===== config.mk =====
export PLATFORM = ihp-sg13g2
export DESIGN_NAME = drp_scan_ctrl
export DESIGN_NICKNAME = d
export VERILOG_FILES = /design/src/rtl/drp_pkg.sv /design/src/rtl/drp_scan_table.sv /design/src/rtl/drp_scan_ctrl.sv
export SDC_FILE = /design/constraint.sdc
export NUM_CORES = 1
export LEC_CHECK = 0
export BUFFER_PORTS_ARGS = -buffer_cell sg13g2_buf_2
export CAP_MARGIN = 10
export CORE_UTILIZATION = 50
export CTS_CLUSTER_DIAMETER = 100
export DETAILED_ROUTE_END_ITERATION = 10
export PLACE_DENSITY = 0.72
export SYNTH_ARGS = -nofsm -noshare
export SYNTH_HDL_FRONTEND = slang
export SYNTH_SLANG_ARGS = --single-unit

===== constraint.sdc =====
create_clock -name clk -period 2.5 [get_ports clk]
set_input_delay 0.5 -clock clk [delete_from_list [all_inputs] [get_ports clk]]
set_output_delay 0.5 -clock clk [all_outputs]
set_load 0.005 [all_outputs]

===== src/rtl/drp_pkg.sv =====
// Shared types and constants for the DRP scan controller and its result table.
package drp_pkg;

  localparam int N_ENTRIES   = 16;
  localparam int TIMEOUT_CYC = 1000;
  localparam int DRP_ADDR_W  = 8;
  localparam int IDX_W       = 4;
  localparam int WDOG_W      = 10;

  typedef enum logic [1:0] {
    ST_IDLE,
    ST_FLUSH,
    ST_SCAN,
    ST_ERR
  } scan_state_t;

  // Last table index of the window: length 0 behaves as 1, lengths above 16 as 16.
  function automatic logic [IDX_W-1:0] last_idx(input logic [4:0] num);
    if (num == 5'd0)       return '0;
    else if (num >= 5'd16) return {IDX_W{1'b1}};
    else                   return IDX_W'(num - 5'd1);
  endfunction

endpackage


===== src/rtl/drp_scan_table.sv =====
// 16x16 capture table with valid bits, sticky change flags and a registered host read port.
module drp_scan_table
  import drp_pkg::*;
(
  input  logic                 clk,
  input  logic                 rst,
  input  logic                 i_wr_en,
  input  logic [IDX_W-1:0]     i_wr_idx,
  input  logic [15:0]          i_wr_data,
  input  logic                 i_host_rd,
  input  logic [IDX_W-1:0]     i_host_idx,
  input  logic                 i_change_clr,
  output logic [15:0]          o_host_data,
  output logic                 o_host_data_vld,
  output logic [N_ENTRIES-1:0] o_change_flag
);

  logic [15:0]          r_mem [N_ENTRIES];
  logic [N_ENTRIES-1:0] r_valid;
  logic [N_ENTRIES-1:0] r_change_flag;
  logic [15:0]          r_host_data;
  logic                 r_host_vld;
  logic [N_ENTRIES-1:0] w_set_mask;

  // NOTE: default every always_comb output first so no path leaves it unassigned (no latch).
  always_comb begin
    w_set_mask = '0;
    if (i_wr_en && r_valid[i_wr_idx] && (r_mem[i_wr_idx] != i_wr_data))
      w_set_mask[i_wr_idx] = 1'b1;
  end

  // NOTE: the data array has no reset; the valid bits gate every observable use of it.
  always_ff @(posedge clk) begin
    if (i_wr_en) r_mem[i_wr_idx] <= i_wr_data;
  end

  // NOTE: non-blocking assignments make the host read see the pre-write contents.
  always_ff @(posedge clk or posedge rst) begin
    if (rst) begin
      r_valid       <= '0;
      r_change_flag <= '0;
      r_host_data   <= '0;
      r_host_vld    <= 1'b0;
    end else begin
      if (i_wr_en) r_valid[i_wr_idx] <= 1'b1;
      r_change_flag <= (i_change_clr ? '0 : r_change_flag) | w_set_mask;
      r_host_vld    <= i_host_rd;
      if (i_host_rd)
        r_host_data <= r_valid[i_host_idx] ? r_mem[i_host_idx] : 16'h0000;
    end
  end

  assign o_host_data     = r_host_data;
  assign o_host_data_vld = r_host_vld;
  assign o_change_flag   = r_change_flag;

endmodule


===== src/rtl/drp_scan_ctrl.sv =====
// Sweeps a window of DRP addresses, capturing each returned word into a table,
// with change tracking, sweep statistics and a watchdog on the read engine.
module drp_scan_ctrl
  import drp_pkg::*;
(
  input  logic                  clk,
  input  logic                  rst,
  input  logic                  scan_en,
  input  logic [DRP_ADDR_W-1:0] base_addr,
  input  logic [4:0]            num_entries,
  input  logic                  rd_valid,
  input  logic [15:0]           rd_data,
  output logic [DRP_ADDR_W-1:0] req_addr,
  input  logic                  host_rd,
  input  logic [IDX_W-1:0]      host_idx,
  output logic [15:0]           host_data,
  output logic                  host_data_vld,
  input  logic                  change_clr,
  output logic [N_ENTRIES-1:0]  change_flag,
  output logic                  sweep_done,
  output logic [15:0]           sweep_count,
  output logic                  timeout_err
);

  scan_state_t           r_state;
  logic [IDX_W-1:0]      r_idx;
  logic [IDX_W-1:0]      r_last_idx;
  logic [DRP_ADDR_W-1:0] r_base;
  logic [DRP_ADDR_W-1:0] r_req_addr;
  logic [WDOG_W-1:0]     r_wdog;
  logic                  r_sweep_done;
  logic [15:0]           r_sweep_count;
  logic                  r_timeout_err;
  logic                  w_capture;
  logic                  w_wrap;
  logic [IDX_W-1:0]      w_next_idx;

  assign w_capture  = (r_state == ST_SCAN) && scan_en && rd_valid;
  assign w_wrap     = w_capture && (r_idx == r_last_idx);
  assign w_next_idx = r_idx + IDX_W'(1);

  always_ff @(posedge clk or posedge rst) begin
    if (rst) begin
      r_state       <= ST_IDLE;
      r_idx         <= '0;
      r_last_idx    <= '0;
      r_base        <= '0;
      r_req_addr    <= '0;
      r_wdog        <= '0;
      r_sweep_done  <= 1'b0;
      r_sweep_count <= '0;
      r_timeout_err <= 1'b0;
    end else begin
      r_sweep_done <= 1'b0;
      case (r_state)
        ST_IDLE: begin
          if (scan_en) begin
            r_state    <= ST_FLUSH;
            r_base     <= base_addr;
            r_last_idx <= last_idx(num_entries);
            r_req_addr <= base_addr;
            r_idx      <= '0;
            r_wdog     <= '0;
          end
        end
        ST_FLUSH, ST_SCAN: begin
          if (!scan_en) begin
            r_state <= ST_IDLE;
          end else if (rd_valid) begin
            r_wdog <= '0;
            // The first word after FLUSH may belong to a stale address and is dropped.
            if (r_state == ST_FLUSH) begin
              r_state <= ST_SCAN;
            end else if (w_wrap) begin
              r_idx        <= '0;
              r_base       <= base_addr;
              r_last_idx   <= last_idx(num_entries);
              r_req_addr   <= base_addr;
              r_sweep_done <= 1'b1;
              if (r_sweep_count != 16'hFFFF) r_sweep_count <= r_sweep_count + 16'd1;
            end else begin
              r_idx      <= w_next_idx;
              r_req_addr <= r_base + DRP_ADDR_W'(w_next_idx);
            end
          end else if (r_wdog == WDOG_W'(TIMEOUT_CYC - 1)) begin
            r_state       <= ST_ERR;
            r_timeout_err <= 1'b1;
          end else begin
            r_wdog <= r_wdog + WDOG_W'(1);
          end
        end
        ST_ERR: begin
          if (!scan_en) r_state <= ST_IDLE;
        end
        default: r_state <= ST_IDLE;
      endcase
    end
  end

  drp_scan_table u_table (
    .clk            (clk),
    .rst            (rst),
    .i_wr_en        (w_capture),
    .i_wr_idx       (r_idx),
    .i_wr_data      (rd_data),
    .i_host_rd      (host_rd),
    .i_host_idx     (host_idx),
    .i_change_clr   (change_clr),
    .o_host_data    (host_data),
    .o_host_data_vld(host_data_vld),
    .o_change_flag  (change_flag)
  );

  assign req_addr    = r_req_addr;
  assign sweep_done  = r_sweep_done;
  assign sweep_count = r_sweep_count;
  assign timeout_err = r_timeout_err;

endmodule


======== Word level (Yosys, flattened, before mapping) ========
Memory sizes are Yosys's and may differ from the RTL's.
Cells that the tools add are included.
cells by class
  $add $sub $neg .......................... 5
  $lt $le $gt $ge ......................... 4
  equal/unequal tests ..................... 16
  mux-type cells .......................... 53
  bitwise gates (word level) .............. 4
  reductions and logical operators ........ 16
operators by type and width
  operator                                                               number
  8-bit 2-to-1 mux                                                       9
  16-bit 2-to-1 mux                                                      3
  4-bit 2-to-1 mux                                                       12
  10-bit 2-to-1 mux                                                      4
  16-bit bitwise OR                                                      2
  8-bit case mux with 2 select lines                                     2
  10-bit case mux with 2 select lines                                    1
  16-bit by 1-bit adder with 16-bit output (second input constant)       1
  16-bit != test                                                         1
  16-bit != test (second input constant)                                 1
  4-bit case mux with 2 select lines                                     2
  2-bit 2-to-1 mux                                                       6
  2-bit != test (second input constant)                                  6
  4-bit AND reduction                                                    3
  6-bit AND reduction                                                    2
  10-bit by 1-bit adder with 10-bit output (second input constant)       1
  10-bit == test (second input constant)                                 1
  4-bit by 5-bit < comparator with 1-bit output (second input constant)  2
  1-bit 2-to-1 mux                                                       10
  8-bit by 4-bit adder with 8-bit output                                 1
  1-bit binary-select mux with 4-bit select                              2
  4-bit != test (second input constant)                                  2
  1-bit logical AND                                                      6
  2-bit case mux with 3 select lines                                     1
  other kinds (15)                                                       17
storage, ports and cells
  register bits ........................... 103
  memory bits (writable) .................. 256
  output and inout bits ................... 59
  logic and storage cells ................. 112
  memories kept ........................... 1
memory list
  name           words  bits a word  read ports  clocked after Yosys merged registers in  write ports  RTL line              source
  u_table.r_mem  16     16           2           0                                        1            drp_scan_table.sv:18  logic [15:0] r_mem [N_ENTRIES];

======== Depth between registers and ports, before layout ========
Gate-level depths: netlist of run 1.
  depth in word-level cells ............... 9
  gate-level depth with buffers ........... 13

======== By module ========
Synthesis of run 1 repeated with hierarchy kept, for this count alone.
unflattened totals
  cell total of the unflattened synthesis .. 1,380
  area, all modules ....................... 34,619.7 um2
by module, submodules not included
  module          instances  cells an instance  area an instance (um2)  seq. area each (um2)
  drp_scan_table  1          1,077              29,421.7                14,941.6
  drp_scan_ctrl   1          303                5,198.0                 2,645.4

======== Worst setup path after synthesis of run 1 ========
OpenSTA, ideal clock, no wires.
  path kind ............................... in2reg
  start ................................... in scan_en
  end ..................................... reg r_base[1]
  data arrival time ....................... 1.629 ns
  setup slack ............................. 0.749 ns
  cell stages on the path ................. 11
  buffers on the path ..................... 5
  path through ............................ buf_4 -> nor2b_2 -> and3_1 -> buf_4 -> nand3_1 -> and2_1 -> buf_4 -> nor2_1 -> buf_4 -> buf_8 -> mux2_1
on the way
  cells in the longest elaborated chain, start to end .. 5
  elaborated cells between the ends (all ways) .. 7
  those cells by class .................... eq/ne: 3; reduce/logical: 4
RTL lines
  item                               RTL line             source
  start: declaration                 drp_scan_ctrl.sv:8   input logic scan_en,
  1-bit logical AND (2 in a row)     drp_scan_ctrl.sv:38  assign w_capture = (r_state == ST_SCAN) && scan_en && rd_valid;
  1-bit logical AND                  drp_scan_ctrl.sv:39  assign w_wrap = w_capture && (r_idx == r_last_idx);
  2-bit != test (no line)            -
  6-bit AND reduction (no line) (*)  -
  end signal: assignment             drp_scan_ctrl.sv:59  r_base <= base_addr;
  end signal: assignment             drp_scan_ctrl.sv:76  r_base <= base_addr;
  end: declaration                   drp_scan_ctrl.sv:28  logic [DRP_ADDR_W-1:0] r_base;
Mark *: on every way between the ends. The rest lies on a longest branch, timed or not.
A chain may end at the register's enable or synchronous reset.

======== Final worst setup path of run 1 ========
  start ................................... reg r_idx[0]
  end ..................................... reg u_table.r_change_flag[13] (netlist: u_table.o_change_flag[13])
on the way
  cells in the longest elaborated chain, start to end .. 6
  elaborated cells between the ends (all ways) .. 13
  those cells by class .................... order compare: 2; eq/ne: 1; mux: 5; bitwise: 1; reduce/logical: 3; memory: 1
RTL lines
  item                                                             RTL line              source
  start: declaration                                               drp_scan_ctrl.sv:26   logic [IDX_W-1:0] r_idx;
  start signal: assignment                                         drp_scan_ctrl.sv:82   r_idx <= w_next_idx;
  branches (longest 4 deep; another with memory read 16 x 16 bit)  -
  16-bit 2-to-1 mux (*)                                            drp_scan_table.sv:28  if (i_wr_en && r_valid[i_wr_idx] && (r_mem[i_wr_idx] != i_wr_data))
  16-bit bitwise OR (*)                                            drp_scan_table.sv:46  r_change_flag <= (i_change_clr ? '0 : r_change_flag) | w_set_mask;
  end signal: assignment                                           drp_scan_table.sv:46
  end: declaration                                                 drp_scan_table.sv:20  logic [N_ENTRIES-1:0] r_change_flag;
Every way passes the cells marked *. The select of a mux whose other input is x is not followed.

==> impl_results.md, run 1 <==
- Ant. Diodes: 0
- Outcome: complete, no violations
- Simple-gate portion of the synthesized area: under 10%
- IO Port Bufs: 97
- Syn avg cell area: ~25 µm²
- RePlAce Congestion: roughly 0.47
- Worst r2r path cells: 12
- Most instantiated cells after synthesis: dfrbpq_1, mux2_1, mux4_1, buf_1, o21ai_1
- Hold buffers post-CTS: 0
- CTS Buf Count: 54
- Die height: around 300 µm
- Detailed Routing Iterations Pass 1: 4
- Critical path cell sequence: buf_2 -> nand2b_1 -> buf_1 -> nor2_1 -> nor3_1 -> nor2b_1 -> a22oi_1 -> nand4_1 -> nor4_2 -> buf_8 -> buf_2 -> o21ai_1
- Largest net degree at the start of global routing: 9
- Mapped Area: ~35000 µm²
- Gate Count Post-Synth: around 1.4k
- Fin. max-slew vios: 0
- H-Tree Depth: 3
- Share of cells above drive strength 1: between 10% and 20%
- Max Fclk: roughly 0.44 GHz
- Row count: 69
- Register Area: between 15000 and 20000 µm²
- Register area share after synthesis: between 50% and 60%
- Leakage: a little over 2000 nW
- Worst Path Arrival: 2.48 ns
- Initial Util: 50.8%
- DR WL/cell: around 38 µm
- Area Overhead vs Synth: 14.3%
- I/O pins: a little under 100
- Multi-input logic area: approximately 15000 µm²
- Power density over cell area: just under 400 nW/µm²
- Setup violations, final: 0
- Mux cell area share after synthesis: ~32%
- Final min period: between 2 and 2.5 ns
- Slowest cell delay on critical path: between 0.3 and 0.4 ns
- Final period utilization: 91.1%
- Fill cells: 3361
- RSZ-0062 raised after global routing: false
- DRT iter0 DRCs: around 740
- Vias per cell: roughly 6.7
- Critical Path End Type: flop
- Residual DRC: 0
- Die X-Extent: around 300 µm
- CP max-delay cell: dfrbpq_1
- XOR/XNOR Fraction of Synth Area: 2.53%
- Wirelength, routed: 70500 µm
- Count of state elements after synthesis: around 360
- Worst vdd ir: 5710 µV
- HP Class: input pin to flop
- Core area: roughly 69000 µm²
- Main synth FF type: dfrbpq_1
- Yosys top cell by area: dfrbpq_1
- Slew @ Worst Pin: roughly 0.45 ns
- Headroom to the max-slew limit: about 80%
- Setup bufs post-CTS: 0
- Num Clock Sinks: ~360
- Crit path top cell by count: buf_2
- Top cells by area, synth: dfrbpq_1, mux4_1, mux2_1
- GR Util All Layers: about a tenth
- WS Path Type: flop to flop
- Clk Latency, worst-skew pair: 0.34 ns
- Cts repair resizes: 0
- Hold Path Depth: 1
- Max cap viols: 0
- Clk root buf: buf_8
- Vias: 12.6k
- Clock Skew: between 0.01 and 0.015 ns
- Critical Path RT: 2.71 ns
- TritonCTS clock tree: built
- Setup total negative slack: 0 ns
- Final hold vios: 0
- Global-route wire length before repair: 105000 µm
- Cell with the most instances after synthesis: dfrbpq_1
- Die Area: approximately 90000 µm²
- N_taps: 0
- Main combinational cell family by area after synthesis: multiplexers
- Startpoint Class: flop
- Max clock buf depth: 3
- Synth warnings: 1
- Fin nets: 1911
- Crit path max fanout: 8
- Synth top area share: between 50% and 60%
- Netlist cell types: 35
- CTS clk-pin slew, worst paths: around 0.03 ns
- Vias in the first global route: between 10k and 15k
- Grt ovf: 0
- DP Wirelength: approximately 53000 µm
- Max-fanout violation count: 0
- Compound-gate portion of the synthesized area: 2.83%
- Tot Pwr: 0.0155 W
- ANT nets after route: 0
- Hold slack: roughly 0.28 ns
- Initial antenna violation count: 0
[worst max-delay path, delay by kind of cell, from the launching register on]
kind                   cells  cell delay (ns)
AND/OR/NAND/NOR            6             0.92
buffers and inverters      4             0.71
flip-flops                 1             0.34
AO/OA/AOI/OAI              2             0.17
[stage by stage]
| stage | setup slack [ns] | utilization [%] | instances | cell area, µm² |
|---|---|---|---|---|
| after CTS | 0.0797 | 58.0 | 1874 | 39900 |
| after global placement | 0.124 | 54.5 | 1816 | 37500 |
| final | 0.222 | 58.0 | 1874 | 40000 |
| after floorplan | 0.0204 | - | 1672 | 36800 |
| after detailed placement | 0.0901 | 54.5 | 1816 | 37500 |
| after global routing | 0.0704 | 58.0 | 1874 | 40000 |
[power by group]
group / internal [W] / switching, W / total, W
Combinational: 0.00135 / 0.000889 / 0.00224
Sequential: 0.00834 / 0.000242 / 0.00859
Clock: 0.00304 / 0.00168 / 0.00472
Total: 0.0127 / 0.00281 / 0.0155
[kinds of logic after synthesis]
family                 after synthesis
flip-flops                         359
AO/OA/AOI/OAI                      103
AND/OR/NAND/NOR                    247
XOR/XNOR                            61
buffers and inverters              189
multiplexers                       457
other                                1
[cells in the final DEF (no fill, tap or decap), drive strengths merged, types with 11 or more instances in the layout]
cell type	netlist	final
buf	162	363
xnor2	32	32
nand2	45	45
nand3	33	33
nor3	18	18
nand4	13	13
inv	27	28
and2	11	11
nor2	38	38
dfrbpq	359	359
o21ai	69	69
xor2	29	29
or2	22	22
a21oi	21	21
tiehi	1	256
mux2	309	309
mux4	148	148
nor2b	14	14
nand2b	33	33
[per-layer routing]
layer | wire length (µm) | vias to the layer above | track usage, %
Metal5 | 72 | - | 0
Metal4 | 2480 | 6 | 0.480
Metal3 | 32500 | 302 | 16.8
Metal2 | 35400 | 6003 | 24.1
Metal1 | - | 6261 | -
[cell type report]
type                    instances  area share [%]
repair buffers                306            6.57
inverters                      27           0.368
clock buffers                  57            5.98
tie cells                     256            4.65
multi-input cells             868            38.4
flip-flops and latches        359            44.0
clock inverters                 1          0.0136
[flip-flops by register name (all words and copies together) (netlist names), 2 cells and up]
signal / flops
u_table.r_valid: 16
r_state: 2
sweep_count: 16
u_table.o_host_data: 16
r_idx: 4
u_table.o_change_flag: 16
u_table.r_mem: 256
r_wdog: 10
r_base: 8
req_addr: 8
r_last_idx: 4
[path summary, 6_finish.rpt]
check | from | to | slack, ns
worst max register to register | r_idx[0] | u_table.o_change_flag[13] | 0.22
worst max-delay path | r_idx[0] | u_table.o_change_flag[13] | 0.22
max in group asynchronous | rst | u_table.o_change_flag[13] | 1.27
min in group asynchronous | rst | req_addr[5] | 0.55
worst min register to register | req_addr[3] | req_addr[3] | 0.28
worst min-delay path | host_rd | u_table.o_host_data_vld | 0.28
Power figures use the tool's default switching activity.
==> run 2, diff against run 1 <==
--- a/config.mk
+++ b/config.mk
@@ -11,6 +11,7 @@
 export CTS_CLUSTER_DIAMETER = 100
 export DETAILED_ROUTE_END_ITERATION = 10
 export PLACE_DENSITY = 0.72
+export RECOVER_POWER = 25
 export SYNTH_ARGS = -nofsm -noshare
 export SYNTH_HDL_FRONTEND = slang
 export SYNTH_SLANG_ARGS = --single-unit
==> impl_results.md, run 2 (synthesized netlist as in run 1, its figures left out) <==
- CTS clk-pin slew, worst paths: 0.03 ns (about the same)
- Setup violations, final: 0 (unchanged)
- Area Overhead vs Synth: 14.1%
- Num Clock Sinks: 359 (unchanged)
- Die Area: 89600 µm² (unchanged)
- Crit path top cell by count: buf_2
- Largest net degree at the start of global routing: 9 (unchanged)
- RePlAce Congestion: 0.472 (unchanged)
- Worst vdd ir: 5710 µV (about the same)
- Initial antenna violation count: 0 (unchanged)
- Leakage: 2070 nW (about the same)
- Largest Register: u_table.r_mem
- Headroom to the max-slew limit: 82.4% (+0.43 points)
- Clock Skew: 0.0142 ns (+0.00312 ns)
- Vias in the first global route: 13.3k (unchanged)
- CP max-delay cell: dfrbpq_1
- Global-route wire length before repair: 105000 µm (unchanged)
- Cell depth of the worst setup path: 12 (unchanged)
- Max clock buf depth: 3 (unchanged)
- Worst r2r path cells: 12 (unchanged)
- ANT nets after route: 0 (unchanged)
- Worst Path Arrival: 2.51 ns (+0.03 ns)
- Clk root buf: buf_8
- Placed Instances: 1816 (unchanged)
- CTS Buf Count: 54 (unchanged)
- HP Class: flop to flop
- Hold buffers post-CTS: 0 (unchanged)
- Critical path cell sequence: buf_2 -> nand2b_1 -> buf_1 -> nor2_1 -> nor3_1 -> nor2b_1 -> a22oi_1 -> nand4_1 -> nor4_2 -> buf_8 -> buf_2 -> o21ai_1
- Max reg flops: 256 (unchanged)
- Clk Latency, worst-skew pair: 0.34 ns (about the same)
- Detailed Routing Iterations Pass 1: 5 (+1)
- Slew @ Worst Pin: 0.441 ns (-0.0107 ns)
- GR Util All Layers: 10.2% (unchanged)
- Die height: 299 µm (unchanged)
- Most common cell after layout, fill and taps aside: dfrbpq_1
- Crit path buffers/inverters: 4 (unchanged)
- Max Fclk: 0.433 GHz (-1.3%)
- Wirelength, routed: 70500 µm (about the same)
- Outcome: complete, no violations
- Area after DPL: 37500 µm² (unchanged)
- Crit path max fanout: 8 (unchanged)
- Top delay family on crit path: simple AND/OR/NAND/NOR gates
- Final period utilization: 92.3% (+1.2 points)
- Vias: 12.6k (+0.10%)
- H-Tree Depth: 3 (unchanged)
- Final min period: 2.31 ns (+0.0309 ns)
- Core area: 68900 µm² (unchanged)
- Share of cells above drive strength 1: 9.87% (-1.7 points)
- DRT iter0 DRCs: 747 (+0.81%)
- Max-fanout violation count: 0 (unchanged)
- I/O pins: 98 (unchanged)
- Fin nets: 1911 (unchanged)
- Hold Path Depth: 2 (+1)
- Setup bufs post-CTS: 0 (unchanged)
- DP Wirelength: 53500 µm (unchanged)
- Critical Path End Type: flop
- Slowest cell delay on critical path: 0.35 ns (about the same)
- Vias per cell: 6.72 (+0.10%)
- Die X-Extent: 299 µm (unchanged)
- RSZ-0062 raised after global routing: false
- Residual DRC: 0 (unchanged)
- Grt ovf: 0 (unchanged)
- Row count: 69 (unchanged)
- Fin. max-slew vios: 0 (unchanged)
- WS Path Type: flop to flop
- Commonest non-fill, non-tap cells in the layout: dfrbpq_1, mux2_1, tiehi
- Startpoint Class: flop
- Non-filler cells in the finished layout: 1874 (unchanged)
- Initial Util: 50.8% (unchanged)
- Fin area: 39900 µm² (-0.17%)
- Ant. Diodes: 0 (unchanged)
- Max cap viols: 0 (unchanged)
- Setup total negative slack: 0 ns (unchanged)
- Critical Path RT: 2.70 ns (about the same)
- IO Port Bufs: 97 (unchanged)
- Final hold vios: 0 (unchanged)
- Power density over cell area: 390 nW/µm² (+0.17%)
- DR WL/cell: 37.6 µm (about the same)
- TritonCTS clock tree: built
- N_taps: 0 (unchanged)
run 2: repair_timing:
action,in CTS,in global routing
hold endpoints to repair,0,0
endpoints found under the setup margin,0,9
gates resized for setup,0,6
run 2: path summary, 6_finish.rpt:
| kind | start | to | slack [ns] |
|---|---|---|---|
| worst max-delay path | r_idx[0] | u_table.o_change_flag[13] | 0.19 |
| worst min-delay path | req_addr[4] | req_addr[4] | 0.28 |
| worst max register to register | r_idx[0] | u_table.o_change_flag[13] | 0.19 |
| worst min register to register | req_addr[4] | req_addr[4] | 0.28 |
| max in group asynchronous | rst | u_table.o_change_flag[13] | 1.26 |
| min in group asynchronous | rst | req_addr[5] | 0.55 |
run 2: report_power, final:
part / switching, W / internal [W]
sequential: 0.000243 / 0.00834
clock: 0.00168 / 0.00304
combinational: 0.000896 / 0.00134
total: 0.00282 / 0.0127
run 2: metrics by stage:
| step | hold WS (ns) | total power [W] | utilization [%] | setup WS, ns |
|---|---|---|---|---|
| floorplan | 0.270 | 0.0105 | - | 0.0204 |
| global placement | 0.270 | 0.0108 | 54.5 | 0.124 |
| CTS | 0.245 | 0.0155 | 58.0 | 0.0797 |
| detailed placement | 0.275 | 0.0109 | 54.5 | 0.0901 |
| finish | 0.279 | 0.0155 | 57.9 | 0.191 |
| global route | 0.260 | 0.0159 | 57.9 | 0.0704 |
run 2: tightest hold or removal path: cells and delay by family, from the launching register on:
family	cells	cell delay, ns
DFF	1	0.17
and+or+nand+nor	1	0.04
AOI/OAI and AO/OA	1	0.04
run 2: layout make-up:
class | count | area (µm²)
clock buffer | 57 | 2390
tie | 256 | 1860
multi-input combinational | 868 | 15300
sequential | 359 | 17600
timing repair buffer | 306 | 2570
clock inverter | 1 | 5.44
inverter | 27 | 147
fill | 3380 | 29000
run 2: per-layer routing:
layer | wire, µm | GRT usage (%) | vias to the layer above
Metal1 | - | - | 6259
Metal2 | 35500 | 24.1 | 6011
Metal3 | 32600 | 16.8 | 307
Metal4 | 2460 | 0.480 | 8
Metal5 | 30 | 0 | -
